===== src/rtl/tl_mon_pkg.sv =====
// Shared definitions for the TileLink A/D link monitor.
//   err_code_e  : violation codes reported on err_code (0 = no violation)
//   encode_err  : picks the lowest-numbered violation active this cycle
//   timer_width : width of a per-source response timer for a given timeout
package tl_mon_pkg;

    typedef enum logic [3:0] {
        NONE        = 4'd0,
        A_DROP      = 4'd1,
        A_UNSTABLE  = 4'd2,
        D_DROP      = 4'd3,
        D_UNSTABLE  = 4'd4,
        DUP_SOURCE  = 4'd5,
        ORPHAN_RESP = 4'd6,
        TIMEOUT     = 4'd7
    } err_code_e;

    // viol[k] is set when the rule with code k is broken this cycle.
    function automatic err_code_e encode_err(input logic [7:1] viol);
        if      (viol[1]) return A_DROP;
        else if (viol[2]) return A_UNSTABLE;
        else if (viol[3]) return D_DROP;
        else if (viol[4]) return D_UNSTABLE;
        else if (viol[5]) return DUP_SOURCE;
        else if (viol[6]) return ORPHAN_RESP;
        else if (viol[7]) return TIMEOUT;
        else              return NONE;
    endfunction

    // A timeout of 0 disables the timers; keep a legal 1-bit width then.
    function automatic int timer_width(input int timeout);
        return (timeout > 0) ? $clog2(timeout + 1) : 1;
    endfunction

endpackage


===== src/rtl/tl_chan_stable.sv =====
// Valid/ready stability checker for one channel.
//   clock, resetn : clock and asynchronous active-low reset
//   valid, ready  : channel handshake (observed only)
//   payload       : all payload fields of the channel, concatenated
//   drop_err      : valid was stalled last cycle and has now dropped
//   unstable_err  : valid was stalled last cycle and the payload changed
module tl_chan_stable #(
    parameter int W = 8
) (
    input  logic         clock,
    input  logic         resetn,
    input  logic         valid,
    input  logic         ready,
    input  logic [W-1:0] payload,
    output logic         drop_err,
    output logic         unstable_err
);

    logic         stall_q;
    logic [W-1:0] snap_q;

    // NOTE: the snapshot is reset too, so the checker has no history on the
    // first cycle after reset and can never compare against stale data.
    // NOTE: sequential state uses non-blocking assignments so every flop
    // samples the pre-edge value regardless of process ordering.
    always_ff @(posedge clock or negedge resetn) begin
        if (!resetn) begin
            stall_q <= 1'b0;
            snap_q  <= '0;
        end else begin
            stall_q <= valid & ~ready;
            snap_q  <= payload;
        end
    end

    assign drop_err     = stall_q & ~valid;
    assign unstable_err = stall_q & (payload != snap_q);

endmodule


===== src/rtl/tl_link_monitor.sv =====
// TileLink A/D channel protocol monitor.
//   clock, resetn    : clock and asynchronous active-low reset
//   a_* / d_*        : observed A and D channel signals (inputs only)
//   err              : sticky, set the cycle after the first violation
//   err_code         : code of the first violation (see tl_mon_pkg)
//   inflight         : per-source outstanding request bitmap
//   a_count, d_count : saturating counts of A and D fires
module tl_link_monitor #(
    parameter  int ADDR_W   = 32,
    parameter  int DATA_W   = 32,
    parameter  int SOURCE_W = 2,
    parameter  int SIZE_W   = 4,
    parameter  int TIMEOUT  = 255,
    parameter  int CNT_W    = 16,
    localparam int NSRC     = 2 ** SOURCE_W
) (
    input  logic                clock,
    input  logic                resetn,
    input  logic                a_valid,
    input  logic                a_ready,
    input  logic [2:0]          a_opcode,
    input  logic [SIZE_W-1:0]   a_size,
    input  logic [SOURCE_W-1:0] a_source,
    input  logic [ADDR_W-1:0]   a_address,
    input  logic [DATA_W/8-1:0] a_mask,
    input  logic [DATA_W-1:0]   a_data,
    input  logic                d_valid,
    input  logic                d_ready,
    input  logic [2:0]          d_opcode,
    input  logic [SIZE_W-1:0]   d_size,
    input  logic [SOURCE_W-1:0] d_source,
    input  logic [DATA_W-1:0]   d_data,
    input  logic                d_error,
    output logic                err,
    output logic [3:0]          err_code,
    output logic [NSRC-1:0]     inflight,
    output logic [CNT_W-1:0]    a_count,
    output logic [CNT_W-1:0]    d_count
);

    // The parameter TIMEOUT shares its name with an enum literal, so only
    // the needed package items are imported.
    import tl_mon_pkg::err_code_e;
    import tl_mon_pkg::NONE;
    import tl_mon_pkg::encode_err;
    import tl_mon_pkg::timer_width;

    localparam int TW   = timer_width(TIMEOUT);
    localparam int AP_W = 3 + SIZE_W + SOURCE_W + ADDR_W + DATA_W / 8 + DATA_W;
    localparam int DP_W = 3 + SIZE_W + SOURCE_W + DATA_W + 1;

    logic a_fire, d_fire;
    assign a_fire = a_valid & a_ready;
    assign d_fire = d_valid & d_ready;

    // ---------------- channel stability ----------------
    logic a_drop, a_unstable, d_drop, d_unstable;

    tl_chan_stable #(.W(AP_W)) u_a_stable (
        .clock        (clock),
        .resetn       (resetn),
        .valid        (a_valid),
        .ready        (a_ready),
        .payload      ({a_opcode, a_size, a_source, a_address, a_mask, a_data}),
        .drop_err     (a_drop),
        .unstable_err (a_unstable)
    );

    tl_chan_stable #(.W(DP_W)) u_d_stable (
        .clock        (clock),
        .resetn       (resetn),
        .valid        (d_valid),
        .ready        (d_ready),
        .payload      ({d_opcode, d_size, d_source, d_data, d_error}),
        .drop_err     (d_drop),
        .unstable_err (d_unstable)
    );

    // ---------------- per-source tracking ----------------
    logic [NSRC-1:0] inflight_q, inflight_d, launch, retire, timeout_hit;

    for (genvar s = 0; s < NSRC; s++) begin : g_src
        assign launch[s] = a_fire && (a_source == SOURCE_W'(s));
        assign retire[s] = d_fire && (d_source == SOURCE_W'(s));

        if (TIMEOUT > 0) begin : g_timer
            logic [TW-1:0] timer_q;

            // A launch (including a same-cycle retire + relaunch) restarts
            // the count; the timer parks at TIMEOUT once it gets there.
            always_ff @(posedge clock or negedge resetn) begin
                if (!resetn) begin
                    timer_q <= '0;
                end else if (launch[s]) begin
                    timer_q <= '0;
                end else if (inflight_q[s] && timer_q != TW'(TIMEOUT)) begin
                    timer_q <= timer_q + TW'(1);
                end
            end

            assign timeout_hit[s] = inflight_q[s] && (timer_q == TW'(TIMEOUT));
        end else begin : g_no_timer
            assign timeout_hit[s] = 1'b0;
        end
    end

    // Retire first, then launch: a same-source A+D fire leaves the bit set.
    // An orphan retire clears a bit that is already clear, so it is a no-op.
    assign inflight_d = (inflight_q & ~retire) | launch;

    always_ff @(posedge clock or negedge resetn) begin
        if (!resetn) inflight_q <= '0;
        else         inflight_q <= inflight_d;
    end

    assign inflight = inflight_q;

    // ---------------- violation reporting ----------------
    logic       dup_source, orphan_resp;
    logic [7:1] viol;
    err_code_e  cycle_code, code_q;
    logic       err_q;

    // A duplicate launch is forgiven when the same cycle retires that source.
    assign dup_source  = a_fire && inflight_q[a_source] &&
                         !(d_fire && d_source == a_source);
    assign orphan_resp = d_fire && !inflight_q[d_source];

    assign viol = {(|timeout_hit), orphan_resp, dup_source,
                   d_unstable, d_drop, a_unstable, a_drop};
    assign cycle_code = encode_err(viol);

    // Only the first violation is latched; later ones are ignored.
    always_ff @(posedge clock or negedge resetn) begin
        if (!resetn) begin
            err_q  <= 1'b0;
            code_q <= NONE;
        end else if (!err_q && cycle_code != NONE) begin
            err_q  <= 1'b1;
            code_q <= cycle_code;
        end
    end

    assign err      = err_q;
    assign err_code = code_q;

    // ---------------- saturating fire counters ----------------
    always_ff @(posedge clock or negedge resetn) begin
        if (!resetn) begin
            a_count <= '0;
            d_count <= '0;
        end else begin
            if (a_fire && a_count != '1) a_count <= a_count + CNT_W'(1);
            if (d_fire && d_count != '1) d_count <= d_count + CNT_W'(1);
        end
    end

endmodule


===== config.mk =====
export PLATFORM = asap7
export DESIGN_NAME = tl_link_monitor
export DESIGN_NICKNAME = d
export VERILOG_FILES = /design/src/rtl/tl_mon_pkg.sv /design/src/rtl/tl_chan_stable.sv /design/src/rtl/tl_link_monitor.sv
export SDC_FILE = /design/constraint.sdc
export NUM_CORES = 1
export LEC_CHECK = 0
export ABC_AREA = 1
export ABC_CLOCK_PERIOD_IN_PS = 275
export BUFFER_PORTS_ARGS = -buffer_cell BUFx4_ASAP7_75t_R
export CAP_MARGIN = 0
export CORE_MARGIN = 1.5
export CORE_UTILIZATION = 40
export CORNER = BC
export DETAILED_ROUTE_END_ITERATION = 10
export PLACE_DENSITY = 0.61
export SLEW_MARGIN = 20
export SYNTH_ARGS = -nofsm -noshare
export SYNTH_HDL_FRONTEND = slang
export SYNTH_SLANG_ARGS = --single-unit

===== constraint.sdc =====
# times in ps, capacitances in fF
create_clock -name clock -period 275 [get_ports clock]
set_input_delay 41.25 -clock clock [delete_from_list [all_inputs] [get_ports clock]]
set_output_delay 41.25 -clock clock [all_outputs]
set_load 0.5 [all_outputs]

===== asap7_excerpts/config.mk =====
# Some lines of asap7/config.mk
# A value set with ?= is a default, which the design's own settings replace.
export DONT_USE_CELLS          = *x1p*_ASAP7* *xp*_ASAP7*
export DONT_USE_CELLS          += SDF* ICG*
export PLACE_DENSITY ?= 0.60
export MIN_ROUTING_LAYER       ?= M2
export MIN_CLK_ROUTING_LAYER   ?= M4
export MAX_ROUTING_LAYER       ?= M7

===== asap7_excerpts/tech.lef =====
# Some lines of asap7/lef/asap7_tech_1x_201209.lef
LAYER M2
  TYPE ROUTING ;
  DIRECTION HORIZONTAL ;
  WIDTH 0.018 ;
  PITCH 0.045 0.036 ;
END M2
LAYER M3
  TYPE ROUTING ;
  DIRECTION VERTICAL ;
  PITCH 0.036 ;
  WIDTH 0.018 ;
END M3
LAYER M4
  TYPE ROUTING ;
  DIRECTION HORIZONTAL ;
  PITCH 0.048 ;
  WIDTH 0.024 ;
END M4
LAYER M5
  TYPE ROUTING ;
  DIRECTION VERTICAL ;
  PITCH 0.048 ;
  WIDTH 0.024 ;
END M5
LAYER M6
  TYPE ROUTING ;
  DIRECTION HORIZONTAL ;
  PITCH 0.064 ;
  WIDTH 0.032 ;
END M6
LAYER M7
  TYPE ROUTING ;
  DIRECTION VERTICAL ;
  PITCH 0.064 ;
  WIDTH 0.032 ;
  TYPE ROUTING ;
  DIRECTION VERTICAL ;
END M7
# Some lines of asap7/lef/asap7sc7p5t_28_R_1x_220121a.lef
SITE asap7sc7p5t
  CLASS CORE ;
  SIZE 0.054 BY 0.270 ;
END asap7sc7p5t

===== asap7_excerpts/setRC.tcl =====
# Some lines of asap7/setRC.tcl
# kohm/um and fF/um, for estimates until the routed wires are extracted.
set_layer_rc -layer M2 -resistance 4.62311E-02 -capacitance 1.84542E-01
set_layer_rc -layer M3 -resistance 3.63251E-02 -capacitance 1.53955E-01
set_layer_rc -layer M4 -resistance 2.03083E-02 -capacitance 1.89434E-01
set_layer_rc -layer M5 -resistance 1.93005E-02 -capacitance 1.71593E-01
set_layer_rc -layer M6 -resistance 1.18619E-02 -capacitance 1.76146E-01
set_layer_rc -layer M7 -resistance 1.25311E-02 -capacitance 1.47030E-01
set_wire_rc -signal -resistance 3.23151E-02 -capacitance 1.73323E-01
set_wire_rc -clock -resistance 5.13971E-02 -capacitance 1.44549E-01

===== asap7_excerpts/cells.lib =====
/* An excerpt, not the whole library; the values are those that the flow read. It holds, for a
   selection of cell families, the type with the most instances after synthesis (run 1). It also
   covers part of the worst setup path after synthesis (run 1). Delay tables are given for some arcs
   of that path, cut to the rows and columns near its slews and loads. Units and nominal conditions,
   the same in each file, are given once. Other cells, attributes and tables are omitted. */
/* asap7/lib/NLDM/asap7sc7p5t_AO_RVT_FF_nldm_211120.lib.gz */
library (asap7sc7p5t_AO_RVT_FF_nldm_211120) {
  delay_model : table_lookup;
  capacitive_load_unit (1,ff);
  leakage_power_unit : "1pW";
  time_unit : "1ps";
  voltage_unit : "1V";
  nom_temperature : 0;
  nom_voltage : 0.77;
  operating_conditions (PVT_0P77V_0C) {
    process : 1;
    temperature : 0;
    voltage : 0.77;
  }
  lu_table_template (delay_template_7x7_x1) {
    variable_1 : input_net_transition;
    variable_2 : total_output_net_capacitance;
  }
  cell (AOI21x1_ASAP7_75t_R) {
    area : 0.11664;
    pin (Y) {
      direction : output;
      function : "(!A1 * !B) + (!A2 * !B)";
      timing () {
        related_pin : "A2";
        timing_sense : negative_unate;
        timing_type : combinational;
        cell_rise (delay_template_7x7_x1) {
          index_1 ("5, 10, 20");
          index_2 ("2.88, 5.76");
          values ( \
            "13.1391, 20.4504", \
            "14.3608, 21.6687", \
            "16.7629, 24.143" \
          );
        }
      }
    }
    pin (A1) {
      direction : input;
      capacitance : 1.23979;
    }
    pin (A2) {
      direction : input;
      capacitance : 1.08977;
    }
    pin (B) {
      direction : input;
      capacitance : 1.24162;
    }
  }
}
/* asap7/lib/NLDM/asap7sc7p5t_INVBUF_RVT_FF_nldm_220122.lib.gz */
library (asap7sc7p5t_INVBUF_RVT_FF_nldm_211120) {
  lu_table_template (delay_template_7x7_x1) {
    variable_1 : input_net_transition;
    variable_2 : total_output_net_capacitance;
  }
  cell (INVx2_ASAP7_75t_R) {
    area : 0.05832;
    pin (Y) {
      direction : output;
      function : "!A";
      timing () {
        related_pin : "A";
        timing_sense : negative_unate;
        timing_type : combinational;
        cell_fall (delay_template_7x7_x1) {
          index_1 ("10, 20, 40");
          index_2 ("1.44, 2.88");
          values ( \
            "5.5889, 7.70026", \
            "7.02784, 9.84565", \
            "8.81972, 12.6278" \
          );
        }
      }
    }
    pin (A) {
      direction : input;
      capacitance : 1.32045;
    }
  }
}
/* asap7/lib/NLDM/asap7sc7p5t_SIMPLE_RVT_FF_nldm_211120.lib.gz */
library (asap7sc7p5t_SIMPLE_RVT_FF_nldm_250407) {
  lu_table_template (delay_template_7x7) {
    variable_1 : input_net_transition;
    variable_2 : total_output_net_capacitance;
  }
  cell (AND2x4_ASAP7_75t_R) {
    area : 0.1458;
    pin (Y) {
      direction : output;
      function : "(A * B)";
      timing () {
        related_pin : "A";
        timing_sense : positive_unate;
        timing_type : combinational;
        cell_fall (delay_template_7x7) {
          index_1 ("5, 10, 20");
          index_2 ("2.88, 5.76");
          values ( \
            "14.2719, 16.503", \
            "15.9704, 18.202", \
            "19.2737, 21.5035" \
          );
        }
      }
    }
    pin (A) {
      direction : input;
      capacitance : 1.12829;
    }
    pin (B) {
      direction : input;
      capacitance : 1.0873;
    }
  }
  cell (NAND2x1_ASAP7_75t_R) {
    area : 0.08748;
    cell_leakage_power : 73.0228;
    leakage_power () {
      value : 73.0228;
    }
    pin (Y) {
      direction : output;
      function : "(!A) + (!B)";
    }
    pin (A) {
      direction : input;
      capacitance : 1.07898;
    }
    pin (B) {
      direction : input;
      capacitance : 1.08055;
    }
  }
  cell (NAND2x2_ASAP7_75t_R) {
    area : 0.1458;
    pin (Y) {
      direction : output;
      function : "(!A) + (!B)";
      timing () {
        related_pin : "B";
        timing_sense : negative_unate;
        timing_type : combinational;
        cell_rise (delay_template_7x7) {
          index_1 ("5, 10, 20");
          index_2 ("2.88, 5.76");
          values ( \
            "8.44249, 12.4331", \
            "10.0419, 14.0515", \
            "12.9648, 17.418" \
          );
        }
      }
    }
    pin (A) {
      direction : input;
      capacitance : 2.09909;
    }
    pin (B) {
      direction : input;
      capacitance : 2.22176;
    }
  }
  cell (NOR2x1_ASAP7_75t_R) {
    area : 0.08748;
    cell_leakage_power : 45.8729;
    leakage_power () {
      value : 45.8729;
    }
    pin (Y) {
      direction : output;
      function : "(!A * !B)";
      timing () {
        related_pin : "B";
        timing_sense : negative_unate;
        timing_type : combinational;
        cell_fall (delay_template_7x7) {
          index_1 ("20, 40");
          index_2 ("1.44, 2.88");
          values ( \
            "11.4265, 15.6103", \
            "14.5169, 20.0074" \
          );
        }
      }
    }
    pin (A) {
      direction : input;
      capacitance : 1.08944;
    }
    pin (B) {
      direction : input;
      capacitance : 1.10419;
    }
  }
  cell (XOR2x2_ASAP7_75t_R) {
    area : 0.16038;
    cell_leakage_power : 157.72;
    leakage_power () {
      value : 157.72;
    }
    pin (Y) {
      direction : output;
      function : "(A * !B) + (!A * B)";
    }
    pin (A) {
      direction : input;
      capacitance : 0.995826;
    }
    pin (B) {
      direction : input;
      capacitance : 1.08174;
    }
  }
}
/* asap7/lib/NLDM/asap7sc7p5t_SEQ_RVT_FF_nldm_220123.lib */
library (asap7sc7p5t_SEQ_RVT_FF_nldm_220123) {
  cell (DFFASRHQNx1_ASAP7_75t_R) {
    area : 0.37908;
    leakage_power () {
      value : 190.671;
    }
    pin (QN) {
      direction : output;
      function : "IQN";
    }
    pin (CLK) {
      direction : input;
      capacitance : 0.503152;
    }
    pin (D) {
      direction : input;
      capacitance : 0.623429;
    }
    pin (RESETN) {
      direction : input;
      capacitance : 0.802909;
    }
    pin (SETN) {
      direction : input;
      capacitance : 1.16446;
    }
    ff (IQN,IQNN) {
      clear : "!SETN";
      clocked_on : "CLK";
      next_state : "!D";
      preset : "!RESETN";
    }
  }
}

[Yosys cells after proc, flatten, opt, wreduce, memory -nomap -nowiden]
Cells that the tools add are included.
Cells by class
  muxes and demuxes: 19
  $lt $le $gt $ge: 2
  bitwise operators: 15
  equal/unequal tests: 19
  reductions and logical operators: 34
  add/subtract/negate cells: 6
Operators by type and width (count)
  $ne A77 B77 Y1: 1
  $mux W8: 8
  $ne A42 B42 Y1: 1
  $add A16 B1 Y16 const B: 2
  $add A8 B1 Y8 const B: 4
  $eq A8 B8 Y1 const B: 4
  $ne A16 B16 Y1 const B: 2
  $ne A8 B8 Y1 const B: 4
  $logic_and A1 B1 Y1: 23
  $mux W3: 7
  $and A1 B1 Y1: 8
  $eq A2 B2 Y1 const B: 4
  $reduce_bool A2 Y1: 4
  $lt A2 B3 Y1 const B: 2
  $and A4 B4 Y4: 1
  $bmux W1 S2: 2
  $eq A2 B1 Y1 const B: 2
  $logic_not A2 Y1: 2
  $not A1 Y1: 4
  $not A4 Y4: 1
  $or A4 B4 Y4: 1
  $reduce_bool A4 Y1: 1
  $reduce_or A4 Y1: 1
  $logic_not A1 Y1: 3
  other kinds (2): 3
Storage, ports and cells
  output and inout port bits: 41
  bits in registers: 194

[Longest topological paths before layout]
Gate-level depths: netlist (run 1).
  word-level depth: 12
  gate-level depth with buffers: 14

[By module]
Synthesis (run 1) repeated with hierarchy kept, for this count alone.
Unflattened totals
  cell total of the unflattened synthesis: 797
  area total of the unflattened synthesis: 137.825 um2
Modules (own cells, without submodules)
  tl_link_monitor: instances 1, cells an instance 454, sequential area each 27.294 um2, area each 62.534 um2
  tl_chan_stable (u_a_stable): instances 1, cells an instance 222, sequential area each 29.568 um2, area each 48.537 um2
  tl_chan_stable (u_d_stable): instances 1, cells an instance 121, sequential area each 16.300 um2, area each 26.754 um2

[Worst setup path after synthesis (run 1)]
No wires, ideal clock.
  path kind: reg-to-reg
  from: register d_count[1]
  to: register d_count[0]
  setup time: 14.7 ps
  required time: 260.3 ps
  stages on the path, launching flop included: 14
  arrival: 232.4 ps
  period minus slack after synthesis: 247.0 ps
  path slack: 28.0 ps
  cells stage by stage: DFFASRHQNx1 -> NOR2x1 -> AND2x4 -> NAND2x2 -> NOR2x2 -> NAND2x2 -> NOR2x2 -> NAND2x2 -> NOR2x2 -> AND3x1 -> AOI21x1 -> INVx2 -> NAND2x2 -> XOR2x2
On the way
  word-level cells in the longest chain between the ends: 2
RTL lines
  from (decl): line tl_link_monitor.sv:38  | output logic [CNT_W-1:0] d_count
  from (signal assigned): line tl_link_monitor.sv:154  | if (d_fire && d_count != '1) d_count <= d_count + CNT_W'(1);
  $ne A16 B16 Y1: line tl_link_monitor.sv:154
  $logic_and A1 B1 Y1: line tl_link_monitor.sv:154
Every way passes these cells.
A chain may end at the register's enable or synchronous reset.

[Worst setup path in the final report (run 1)]
  from: register d_count[0]
  to: register d_count[0]
On the way
  word-level cells in the longest chain between the ends: 2
  elaborated cells on any way between the ends: 3
  those cells by class: add/sub: 1; eq/ne: 1; reduce/logical: 1
RTL lines
  parallel branches: the longest is 2 deep, another holds $add A16 B1 Y16
Parallel ways; which one is timed is not known.

[The excerpt's cells in the synthesized netlist (run 1)]
Instances and area
  DFFASRHQNx1: count 193, area of all instances 73.162 um2
  XOR2x2: count 127, area of all instances 20.368 um2
  NOR2x1: count 113, area of all instances 9.885 um2
  NAND2x1: count 107, area of all instances 9.360 um2
  AOI21x1: count 25, area of all instances 2.916 um2
  NAND2x2: count 12, area of all instances 1.750 um2
  INVx2: count 7, area of all instances 0.408 um2
  AND2x4: count 1, area of all instances 0.146 um2
  other types (28): count 307, area of all instances 30.414 um2
  total: count 892, area of all instances 148.410 um2

[Cell delays on the worst setup path before layout (run 1)]
No wires, ideal clock.
Launch
  path kind: reg-to-reg
  launch clock arrival: 0.0 ps
Arcs
  DFFASRHQNx1: pins CLK->QN, edges rise->rise, input transition 0.0 ps, load 4.11 fF, cell delay 48.9 ps, arrival at the output 48.9 ps
  NOR2x1: pins B->Y, edges rise->fall, input transition 34.4 ps, load 2.10 fF, cell delay 16.0 ps, arrival at the output 64.9 ps
  AND2x4: pins A->Y, edges fall->fall, input transition 18.6 ps, load 3.22 fF, cell delay 19.1 ps, arrival at the output 84.0 ps
  NAND2x2: pins B->Y, edges fall->rise, input transition 7.7 ps, load 3.15 fF, cell delay 9.7 ps, arrival at the output 93.7 ps
  NOR2x2: pins B->Y, edges rise->fall, input transition 17.6 ps, load 3.22 fF, cell delay 11.5 ps, arrival at the output 105.1 ps
  NAND2x2: pins B->Y, edges fall->rise, input transition 19.4 ps, load 3.15 fF, cell delay 13.2 ps, arrival at the output 118.3 ps
  NOR2x2: pins B->Y, edges rise->fall, input transition 17.6 ps, load 3.22 fF, cell delay 11.5 ps, arrival at the output 129.8 ps
  NAND2x2: pins B->Y, edges fall->rise, input transition 19.4 ps, load 3.15 fF, cell delay 13.2 ps, arrival at the output 143.0 ps
  NOR2x2: pins B->Y, edges rise->fall, input transition 17.6 ps, load 3.28 fF, cell delay 11.6 ps, arrival at the output 154.5 ps
  AND3x1: pins A->Y, edges fall->fall, input transition 19.6 ps, load 1.75 fF, cell delay 16.9 ps, arrival at the output 171.5 ps
  AOI21x1: pins A2->Y, edges fall->rise, input transition 11.1 ps, load 3.11 fF, cell delay 15.2 ps, arrival at the output 186.7 ps
  INVx2: pins A->Y, edges rise->fall, input transition 26.1 ps, load 2.22 fF, cell delay 9.3 ps, arrival at the output 195.9 ps
  NAND2x2: pins B->Y, edges fall->rise, input transition 11.3 ps, load 3.33 fF, cell delay 11.0 ps, arrival at the output 207.0 ps
  XOR2x2: pins A->Y, edges rise->rise, input transition 17.4 ps, load 0.62 fF, cell delay 25.4 ps, arrival at the output 232.4 ps
At the end point
  arrival: 232.4 ps
  required time: 260.3 ps
  path slack: 28.0 ps

==> impl_metrics.env, run 1 <==
export IMPL_status="finished clean"
export IMPL_ant_nets=0
export IMPL_max_cap_violations=0
export IMPL_die_width_um=22.26
export IMPL_yosysTopAreaCell="DFFASRHQNx1"
export IMPL_dieArea_um2=495.6
export IMPL_synthFlopType="DFFASRHQNx1"
export IMPL_seq_area_um2=73.16
export IMPL_drc=0
export IMPL_syn_area_um2=148.4
export IMPL_htree_levels=4
export IMPL_postCtsSetupBuffers=0
export IMPL_synth_top_area_frac=0.4930
export IMPL_first_pass_iters=4
export IMPL_worstHoldPathType="input pin to asynchronous set/reset pin"
export IMPL_yosysWarnings=1
export IMPL_grt_pass1_vias=9601
export IMPL_hpwlAfterDp_mm=2.132
export IMPL_setup_violations_final=0
export IMPL_place_congestion=0.5481
export IMPL_synth_commonest_cells="193 x DFFASRHQNx1, 127 x XOR2x2, 113 x NOR2x1"
export IMPL_endpoint_kind="flop"
export IMPL_avgSynthCellArea_um2=0.1664
export IMPL_start_util=0.4085
export IMPL_crit_type="flop to flop"
export IMPL_critPathMaxFanout=7
export IMPL_cts_made_buffers=17
export IMPL_via_per_inst=5.890
export IMPL_fin_crit_ps=258.7
export IMPL_power_density_nw_per_um2=15430
export IMPL_cts_root_buf="BUFx4"
export IMPL_cts_tree="built"
export IMPL_ys_seq_elements=193
export IMPL_worstPathCellList="NOR2x1, AND2x4, NAND2x2, NOR2x2, NAND2x2, NOR2x2, NAND2x2, NOR2x2, AND3x1, AOI21x1, INVx2, NAND2x2, XOR2x2"
export IMPL_clkPwrFrac=0.280
export IMPL_cp_required_ps=328
export IMPL_n_antenna_cell=0
export IMPL_peakVddDrop_uv=6638
export IMPL_fin_crit_sh=0.9407
export IMPL_grt_pass1_wl_mm=4.712
export IMPL_cts_sinks=193
export IMPL_areaGrowthSynthToFinish_pct=36.15
export IMPL_track_usage=0.07204
export IMPL_wl_per_cell_um=1.736
export IMPL_internal_power_mw=2.083
export IMPL_grt_remaining_overflow=0
export IMPL_num_rows=70
export IMPL_p_switching_mw=1.034
export IMPL_cpLargestDelayFamily="simple AND/OR/NAND/NOR gates"
export IMPL_multiInputGateArea_um2=70.14
export IMPL_die_y_um=22.26
export IMPL_clockBufferDepth=2
export IMPL_drive_above_1_share=0.4590
export IMPL_crit_top_cell="NAND2x2"
export IMPL_synthCells=892
export IMPL_clkSlewWorstSetupHoldPaths_ps=15
export IMPL_max_stage_delay_ps=49
export IMPL_core_area_um2=363.3
export IMPL_maxSlewHeadroom=0.6581
export IMPL_routed_wl_mm=2.913
export IMPL_worst_ep_arrival_time_ps=312
export IMPL_fillCellCount=1803
export IMPL_drtIter0Drc=188
export IMPL_portBuffers=164
export IMPL_pwr_share_seq=0.392
export IMPL_nets=1650
export IMPL_synth_seq_area_share=0.4930
export IMPL_slew_violations=0
export IMPL_cp_buffers_inverters=1
export IMPL_io_pins=166
export IMPL_finalHoldViolations=0
export IMPL_p_leak_nw=109.2
export IMPL_yosysMostFrequentCell="DFFASRHQNx1"
export IMPL_p_sw_frac=0.3317
export IMPL_synth_cell_type_count=36
export IMPL_synth_area_leaders="DFFASRHQNx1 49%, XOR2x2 14%, NOR2x1 6.7%"
export IMPL_fin_util=0.5561
export IMPL_startpoint_type="flop"
export IMPL_tightest_slew_ps=109.4
export IMPL_clock_latency_ps=65
export IMPL_setup_tns_ps=0
export IMPL_p_comb_frac=0.327
export IMPL_cp_slowest_cell="DFFASRHQNx1"
export IMPL_finClkSkew_ps=4.763
export IMPL_vias=9884
export IMPL_async_flop_share=1.000
export IMPL_grt_max_degree=48
export IMPL_fmax_ghz=3.866
export IMPL_grt_setup_unrepaired="false"
-- final cells by class --
cell class,count,share of cell area
flip-flops and latches,193,0.3621
multi-input cells,595,0.3471
repair buffers,431,0.1809
tie cells,194,0.04199
inverters,93,0.02078
clock buffers,21,0.02049
well taps,140,0.02020
clock inverters,11,0.006422
-- state kept, by name, indices dropped and copies added, names as in the netlist --
name / count
u_a_stable.snap_q: 77
u_d_stable.snap_q: 42
g_src.g_timer.timer_q: 32
a_count: 16
d_count: 16
inflight: 4
err_code: 3
err: 1
u_a_stable.stall_q: 1
u_d_stable.stall_q: 1
-- metrics by stage --
stage                     cells  area [um2]  worst slack, ps  hold slack [ps]  total power, mW
final                      1678       202.1            16.30            3.843            3.117
after global routing       1678       202.1            4.084          0.09923            3.230
after CTS                  1671       201.6            15.60           0.3103            3.143
after detailed placement   1391       178.0            17.03            38.18            2.187
after global placement     1391       178.0            20.60            37.79            2.180
after floorplan            1084       156.8            27.96            24.35            1.927
-- final timing paths --
check / from / slack [ps] / to / depth (start not counted)
max in group asynchronous: resetn / 189 / u_a_stable.snap_q[31]$_DFF_PN0_ / 3
hold reg to reg: err_code[1]$_DFFE_PN0P_ / 38 / err_code[1]$_DFFE_PN0P_ / 1
setup / recovery: d_count[0]$_DFFE_PN0P_ / 16 / d_count[0]$_DFFE_PN0P_ / 13
min in group clock: a_address[31] / 4 / u_a_stable.snap_q[67]$_DFF_PN0_ / 3
setup reg to reg: d_count[0]$_DFFE_PN0P_ / 16 / d_count[0]$_DFFE_PN0P_ / 13
hold / removal: resetn / 4 / u_a_stable.snap_q[44]$_DFF_PN0_ / 2
-- per-layer routing --
metal	track usage	vias up	wire (um)
M3	0.1413	421	1400
M2	0.1625	5513	1141
M4	0.02357	112	232
M6	0	0	0
M7	0	-	0
M5	0.02615	2	139
M1	-	3836	-
-- timing repair --
| item | 4_1_cts | 5_1_grt |
|---|---|---|
| gates resized for setup | 0 | 0 |
| setup endpoints to repair | 0 | 0 |
| hold endpoints to repair | 161 | 7 |
| hold buffers | 248 | 7 |
-- power by group through the flow --
| stage | Combinational [mW] | Clock [mW] | Sequential, mW |
|---|---|---|---|
| after floorplan | 0.695 | 0 | 1.23 |
| after global placement | 0.939 | 0 | 1.24 |
| after detailed placement | 0.943 | 0 | 1.24 |
| after CTS | 1.02 | 0.894 | 1.22 |
| after global routing | 1.07 | 0.922 | 1.24 |
| final | 1.02 | 0.874 | 1.22 |
-- cell families (layout without fill, tap and decap cells) --
family,after synthesis,count (layout),share of synthesized area
buffers and inverters,102,556,0.03380
AOI/OAI and AO/OA,106,106,0.07908
DFF,193,193,0.4930
and+or+nand+nor,317,317,0.2077
other,2,194,0.0005894
xor gates and xnor gates,172,172,0.1859
-- cells in the final DEF (no fill, tap or decap), drive strengths merged --
cell type  instances
DFFASRHQN        193
INV              103
AOI21             25
AND2              22
NOR2             120
NOR3               9
TIELO              1
OR2                4
XOR2             127
AND3              22
BUF              452
AOI211             1
XNOR2             45
CKINVDC            1
OR3                2
AND5               2
AND4               3
NAND2            119
AOI22              3
NAND3             11
OA211              6
TIEHI            193
OR4                1
OR5                2
OAI21             38
AO22               1
AO21              22
OA21              10
(Power assumes the default switching activity.)
==> run 2, diff against run 1 <==
- ABC_CLOCK_PERIOD_IN_PS: 275 -> 246
- CTS_CLUSTER_SIZE: unset -> 10
- clock period: 275 -> 246 ps (I/O delays scaled with it)
==> run 2 against run 1 <==
Combinational power increased by 24%; clock skew increased by 0.52 ps; worst setup slack got worse by 8.7 ps; power is 14% higher; count of clock-buffer cells in the layout increased by 3; global-route usage rose by 0.30 points; die area did not move; routed wire length rose by 8.2%; final cell count rose by 7.6%; fmax grew 8.5%; sequential power is 11% higher; first-iteration DRC count is 30% lower; critical path type unchanged; critical endpoint unchanged; largest cell class unchanged.
==> impl_metrics.env, run 2 (synthesis results as in run 1) <==
export IMPL_status="finished clean"
export IMPL_first_pass_iters=3
export IMPL_n_antenna_cell=0
export IMPL_placed_area_um2=179.7
export IMPL_slew_violations=0
export IMPL_p_comb_frac=0.356
export IMPL_fin_area_um2=211.7
export IMPL_cp_slowest_cell="DFFASRHQNx1"
export IMPL_cts_tree="built"
export IMPL_drtIter0Drc=132
export IMPL_core_area_um2=363.3
export IMPL_critPathMaxFanout=4
export IMPL_grtUsagem2=0.1683
export IMPL_via_per_inst=5.808
export IMPL_vias=10490
export IMPL_hpwlAfterDp_mm=2.165
export IMPL_fin_util=0.5825
export IMPL_clock_latency_ps=66
export IMPL_max_cap_violations=0
export IMPL_track_usage=0.07503
export IMPL_nets=1778
export IMPL_pwr_share_seq=0.382
export IMPL_routed_wl_mm=3.152
export IMPL_use_m4=0.02280
export IMPL_cp_required_ps=298
export IMPL_peakVddDrop_uv=5934
export IMPL_cts_sinks=193
export IMPL_min_from="a_address[26]"
export IMPL_startpoint_type="flop"
export IMPL_finClkSkew_ps=5.284
export IMPL_setup_violations_final=0
export IMPL_areaGrowthSynthToFinish_pct=42.62
export IMPL_place_ws_ps=0.4522
export IMPL_power_density_nw_per_um2=16750
export IMPL_crit_top_cell="NAND2x2"
export IMPL_drc=0
export IMPL_grt_max_degree=49
export IMPL_crit_type="flop to flop"
export IMPL_grt_setup_unrepaired="true"
export IMPL_htree_levels=4
export IMPL_busiest_layer="M2"
export IMPL_dieArea_um2=495.6
export IMPL_fin_crit_sh=0.9692
export IMPL_hold_ws_ps=3.610
export IMPL_layout_common_cells="352 x BUFx2, 193 x DFFASRHQNx1, 193 x TIEHIx1, 165 x BUFx4, 127 x XOR2x2"
export IMPL_clkPwrFrac=0.262
export IMPL_crit_start="d_count[1]$_DFFE_PN0P_"
export IMPL_num_rows=70
export IMPL_endpoint_kind="flop"
export IMPL_portBuffers=164
export IMPL_max_stage_delay_ps=44
export IMPL_die_y_um=22.26
export IMPL_p_switching_mw=1.142
export IMPL_cpLargestDelayFamily="simple AND/OR/NAND/NOR gates"
export IMPL_io_pins=166
export IMPL_start_util=0.4085
export IMPL_internal_power_mw=2.403
export IMPL_final_common_cell="BUFx2"
export IMPL_wl_per_cell_um=1.745
export IMPL_fin_crit_ps=238.4
export IMPL_worst_ep_arrival_time_ps=290
export IMPL_r2r_start="d_count[1]$_DFFE_PN0P_"
export IMPL_fmax_ghz=4.194
export IMPL_grt_remaining_overflow=0
export IMPL_cts_made_buffers=17
export IMPL_top_regs="u_a_stable.snap_q: 77 flops, u_d_stable.snap_q: 42 flops, g_src.g_timer.timer_q: 32 flops"
export IMPL_clkSlewWorstSetupHoldPaths_ps=13
export IMPL_place_congestion=0.5446
export IMPL_p_sw_frac=0.3222
export IMPL_p_leak_nw=116.3
export IMPL_fin_cells=1806
export IMPL_grt_pass1_wl_mm=4.902
export IMPL_largest_reg_flops=77
export IMPL_place_inst=1409
export IMPL_largest_register="u_a_stable.snap_q"
export IMPL_cp_buffers_inverters=1
export IMPL_fin_ws_ps=7.571
export IMPL_cts_root_buf="BUFx4"
export IMPL_drive_above_1_share=0.5018
export IMPL_die_width_um=22.26
export IMPL_worstHoldPathType="input pin to flop"
export IMPL_maxSlewHeadroom=0.5613
export IMPL_clockBufferDepth=2
export IMPL_worstPathCellList="NOR2x1, AND2x4, NAND2x2, NOR2x2, NAND2x2, NOR2x2, NAND2x2, NOR2x2, AND3x1, AOI21x1, INVx2, NAND2x2, XOR2x2"
export IMPL_tightest_slew_ps=140.4
export IMPL_m3_usage=0.1508
export IMPL_finalHoldViolations=0
export IMPL_grt_pass1_vias=9800
export IMPL_ant_nets=0
[run 2: changes by cell type in the layout (fill, tap and decap cells not counted)]
| cell | before | now |
|---|---|---|
| NOR2x1 | 113 | 112 |
| NOR2x2 | 7 | 8 |
| BUFx12 | 3 | 2 |
| NAND2x2 | 12 | 13 |
| INVx3 | 3 | 7 |
| BUFx6f | 3 | 5 |
| BUFx8 | 0 | 1 |
| NAND2x1 | 107 | 106 |
| BUFx4f | 0 | 1 |
| CKINVDCx6p67 | 1 | 0 |
| INVx5 | 7 | 1 |
| BUFx2 | 256 | 352 |
| BUFx3 | 9 | 41 |
[run 2: power groups by stage]
stage          sequential, mW  combinational (mW)  clock [mW]
6_report                 1.36                1.26       0.928
2_1_floorplan            1.38               0.777           0
5_1_grt                  1.37                1.33       0.978
3_5_place_dp             1.38                1.09           0
4_1_cts                  1.36                1.20       0.949
3_3_place_gp             1.38                1.09           0
[run 2: area by class of cell]
class                           instances  area, um2
Clock buffer                           24      4.301
Clock inverter                          8     0.6269
Fill cell                            1772      151.7
Inverter                               93      4.199
Multi-Input combinational cell        595      70.26
Sequential cell                       193      73.16
Tap cell                              140      4.082
Tie cell                              194      8.486
Timing Repair Buffer                  559      46.54
[run 2: what timing repair did]
item,4_1_cts,5_1_grt
resized for setup,1,4
setup endpoints to repair,4,20
pin swaps,0,8
setup buffers,1,16
hold buffers,289,59
hold endpoints to repair,165,59
[run 2: final timing paths]
kind,slack (ps),cells after the start,endpoint
worst max-delay path,8,13,d_count[0]$_DFFE_PN0P_
worst max register to register,8,13,d_count[0]$_DFFE_PN0P_
worst min-delay path,4,3,u_a_stable.snap_q[62]$_DFF_PN0_
min in group asynchronous,9,3,u_a_stable.snap_q[32]$_DFF_PN0_
max in group asynchronous,151,4,d_count[13]$_DFFE_PN0P_
worst min register to register,38,1,a_count[9]$_DFFE_PN0P_
[run 2: per-stage QoR]
step / total power [mW] / setup TNS [ps]
after floorplan: 2.155 / -1.037
after global placement: 2.467 / 0
after detailed placement: 2.475 / 0
after CTS: 3.513 / 0
after global routing: 3.672 / -1.191
final: 3.545 / 0
[run 2: worst reg2reg max path: stages (launching register included)]
cell         delay (ps)
DFFASRHQNx1          44
NOR2x1               14
AND2x4               19
NAND2x2              10
NOR2x2               12
NAND2x2              14
NOR2x2               12
NAND2x2              14
NOR2x2                9
AND3x1               16
AOI21x1              15
INVx2                 9
NAND2x2              12
XOR2x2               27
[run 2: routing by layer]
metal | vias to the layer above | wire [um]
M1 | 4092 | -
M2 | 5839 | 1217
M3 | 448 | 1576
M4 | 109 | 223
M5 | 2 | 134
M6 | 0 | 0
M7 | - | 0
==> run 3, diff against run 2 <==
--- a/config.mk
+++ b/config.mk
@@ -15,5 +15,5 @@
 export CTS_CLUSTER_SIZE = 10
 export DETAILED_ROUTE_END_ITERATION = 10
-export PLACE_DENSITY = 0.61
+export PLACE_DENSITY = 0.63
 export SLEW_MARGIN = 20
 export SYNTH_ARGS = -nofsm -noshare
==> constraint.sdc (replaced) <==
# times in ps, capacitances in fF
create_clock -name clock -period 246 [get_ports clock]
set_input_delay 36.9 -clock clock [delete_from_list [all_inputs] [get_ports clock]]
set_output_delay 36.9 -clock clock [all_outputs]
set_load 2 [all_outputs]
==> run 3 against run 2 <==
Utilization up 0.22 points; sequential power about the same; fmax down 1.9%; clock power up 2%; clock skew down 0.083 ps; non-clock buffer count up 8; sequential share of layout area down 0.13 points; final cell count up 0.44%; combinational power about the same; hold slack better by 0.39 ps; largest cell class unchanged.
==> impl_metrics.env, run 3 (synthesis results as in run 1) <==
export IMPL_status="finished clean"
export IMPL_cts_tree="built"
export IMPL_p_comb_frac=0.360
export IMPL_die_width_um=22.26
export IMPL_cp_required_ps=295
export IMPL_core_area_um2=363.3
export IMPL_wl_per_cell_um=1.723
export IMPL_via_per_inst=5.717
export IMPL_die_y_um=22.26
export IMPL_fin_cells=1814
export IMPL_io_pins=166
export IMPL_areaGrowthSynthToFinish_pct=43.17
export IMPL_worst_ep_arrival_time_ps=292
export IMPL_slew_violations=0
export IMPL_largest_reg_flops=77
export IMPL_worstHoldPathType="input pin to flop"
export IMPL_hold_ws_ps=3.996
export IMPL_num_rows=70
export IMPL_ant_nets=0
export IMPL_fin_crit_sh=0.9877
export IMPL_crit_type="flop to flop"
export IMPL_grt_setup_unrepaired="true"
export IMPL_finClkSkew_ps=5.201
export IMPL_drc=0
export IMPL_nets=1786
export IMPL_place_inst=1409
export IMPL_layout_common_cells="361 x BUFx2, 193 x DFFASRHQNx1, 193 x TIEHIx1, 165 x BUFx4, 127 x XOR2x2"
export IMPL_dieArea_um2=495.6
export IMPL_fin_util=0.5848
export IMPL_hpwlAfterDp_mm=2.161
export IMPL_htree_levels=4
export IMPL_clock_latency_ps=66
export IMPL_cts_sinks=193
export IMPL_holdPathStages=4
export IMPL_grt_max_degree=39
export IMPL_setup_violations_final=0
export IMPL_grt_pass1_vias=9900
export IMPL_startpoint_type="flop"
export IMPL_first_pass_iters=3
export IMPL_drive_above_1_share=0.5036
export IMPL_cts_made_buffers=17
export IMPL_ff2ff_path_depth=13
export IMPL_p_sw_frac=0.3397
export IMPL_place_congestion=0.5318
export IMPL_maxSlewHeadroom=0.7753
export IMPL_track_usage=0.07484
export IMPL_multiInputGateArea_um2=70.20
export IMPL_routed_wl_mm=3.125
export IMPL_portBuffers=164
export IMPL_critPathMaxFanout=12
export IMPL_fin_crit_ps=243.0
export IMPL_grt_remaining_overflow=0
export IMPL_largest_register="u_a_stable.snap_q"
export IMPL_p_switching_mw=1.220
export IMPL_place_ws_ps=0.8645
export IMPL_tightest_slew_ps=71.90
export IMPL_fin_ws_ps=3.026
export IMPL_start_util=0.4085
export IMPL_clkPwrFrac=0.263
export IMPL_grt_pass1_wl_mm=4.897
export IMPL_clockBufferDepth=2
export IMPL_top_regs="u_a_stable.snap_q: 77 flops, u_d_stable.snap_q: 42 flops, g_src.g_timer.timer_q: 32 flops"
export IMPL_power_density_nw_per_um2=16910
export IMPL_max_cap_violations=0
export IMPL_final_common_cell="BUFx2"
export IMPL_endpoint_kind="flop"
export IMPL_p_leak_nw=116.5
export IMPL_vias=10370
export IMPL_seq_area_um2=73.16
export IMPL_fillCellCount=1707
export IMPL_drtIter0Drc=171
export IMPL_fmax_ghz=4.116
export IMPL_clkSlewWorstSetupHoldPaths_ps=16
export IMPL_finalHoldViolations=0
export IMPL_cts_root_buf="BUFx4"
export IMPL_n_antenna_cell=0
export IMPL_peakVddDrop_uv=5432
export IMPL_internal_power_mw=2.372
export IMPL_pwr_share_seq=0.377
## run 3: changes by cell type in the layout (fill, tap and decap cells not counted), moves of 2 or more
cell    delta
BUFx6f     +2
BUFx3      -6
INVx5      +3
INVx4      +5
BUFx2      +9
INVx3      -4
## run 3: cell type report
type | count | area share
sequential | 193 | 0.3443
multi-input combinational | 595 | 0.3304
timing repair buffer | 567 | 0.2218
tie | 194 | 0.03994
inverter | 93 | 0.01976
tap | 140 | 0.01921
clock buffer | 19 | 0.01777
clock inverter | 13 | 0.006725
## run 3: final timing paths
kind,slack (ps),start,to
min in group asynchronous,8,resetn,u_a_stable.snap_q[34]$_DFF_PN0_
max in group asynchronous,173,resetn,u_d_stable.snap_q[26]$_DFF_PN0_
min,4,a_valid,u_a_stable.stall_q$_DFF_PN0_
max,3,d_count[1]$_DFFE_PN0P_,d_count[11]$_DFFE_PN0P_
min reg2reg,38,err_code[2]$_DFFE_PN0P_,err_code[2]$_DFFE_PN0P_
max reg2reg,3,d_count[1]$_DFFE_PN0P_,d_count[11]$_DFFE_PN0P_
## run 3: power groups by stage
stage | Combinational (mW) | Sequential [mW] | Clock [mW]
global route | 1.36 | 1.37 | 1.00
detailed placement | 1.14 | 1.38 | 0
CTS | 1.25 | 1.36 | 0.964
floorplan | 0.808 | 1.38 | 0
global placement | 1.13 | 1.38 | 0
finish | 1.29 | 1.36 | 0.944
## run 3: per-layer routing
metal  global-route usage  wire (um)
M2                 0.1668       1200
M4                0.02573        231
M3                 0.1507       1577
M7                      0          0
M5                0.02288        115
M6                      0          0
## run 3: repair_timing
action                                  CTS  global route
setup buffers                             5             7
hold buffers                            290            71
hold endpoints to repair                156            71
resized for setup                         0             4
pin swaps                                 4             7
endpoints found under the setup margin    3            19
## run 3: per-stage QoR
step	TNS [ps]	total power [mW]	cell area [um2]
6_report	0	3.592	212.5
5_1_grt	-35.12	3.722	212.5
4_1_cts	0	3.571	206.6
3_5_place_dp	0	2.519	179.8
3_3_place_gp	0	2.511	179.8
2_1_floorplan	-5.284	2.185	156.8
## run 3: worst max-delay path, stage by stage, from the launching register on
cell and delay (ps):
DFFASRHQNx1 46, NOR2x1 14, AND2x4 18, NAND2x2 9, NOR2x2 11, NAND2x2 10, NOR2x2 11, NAND2x2 10
NOR2x2 8, AND3x1 22, AOI21x1 12, BUFx6f 22, OR3x1 22, NAND2x1 8
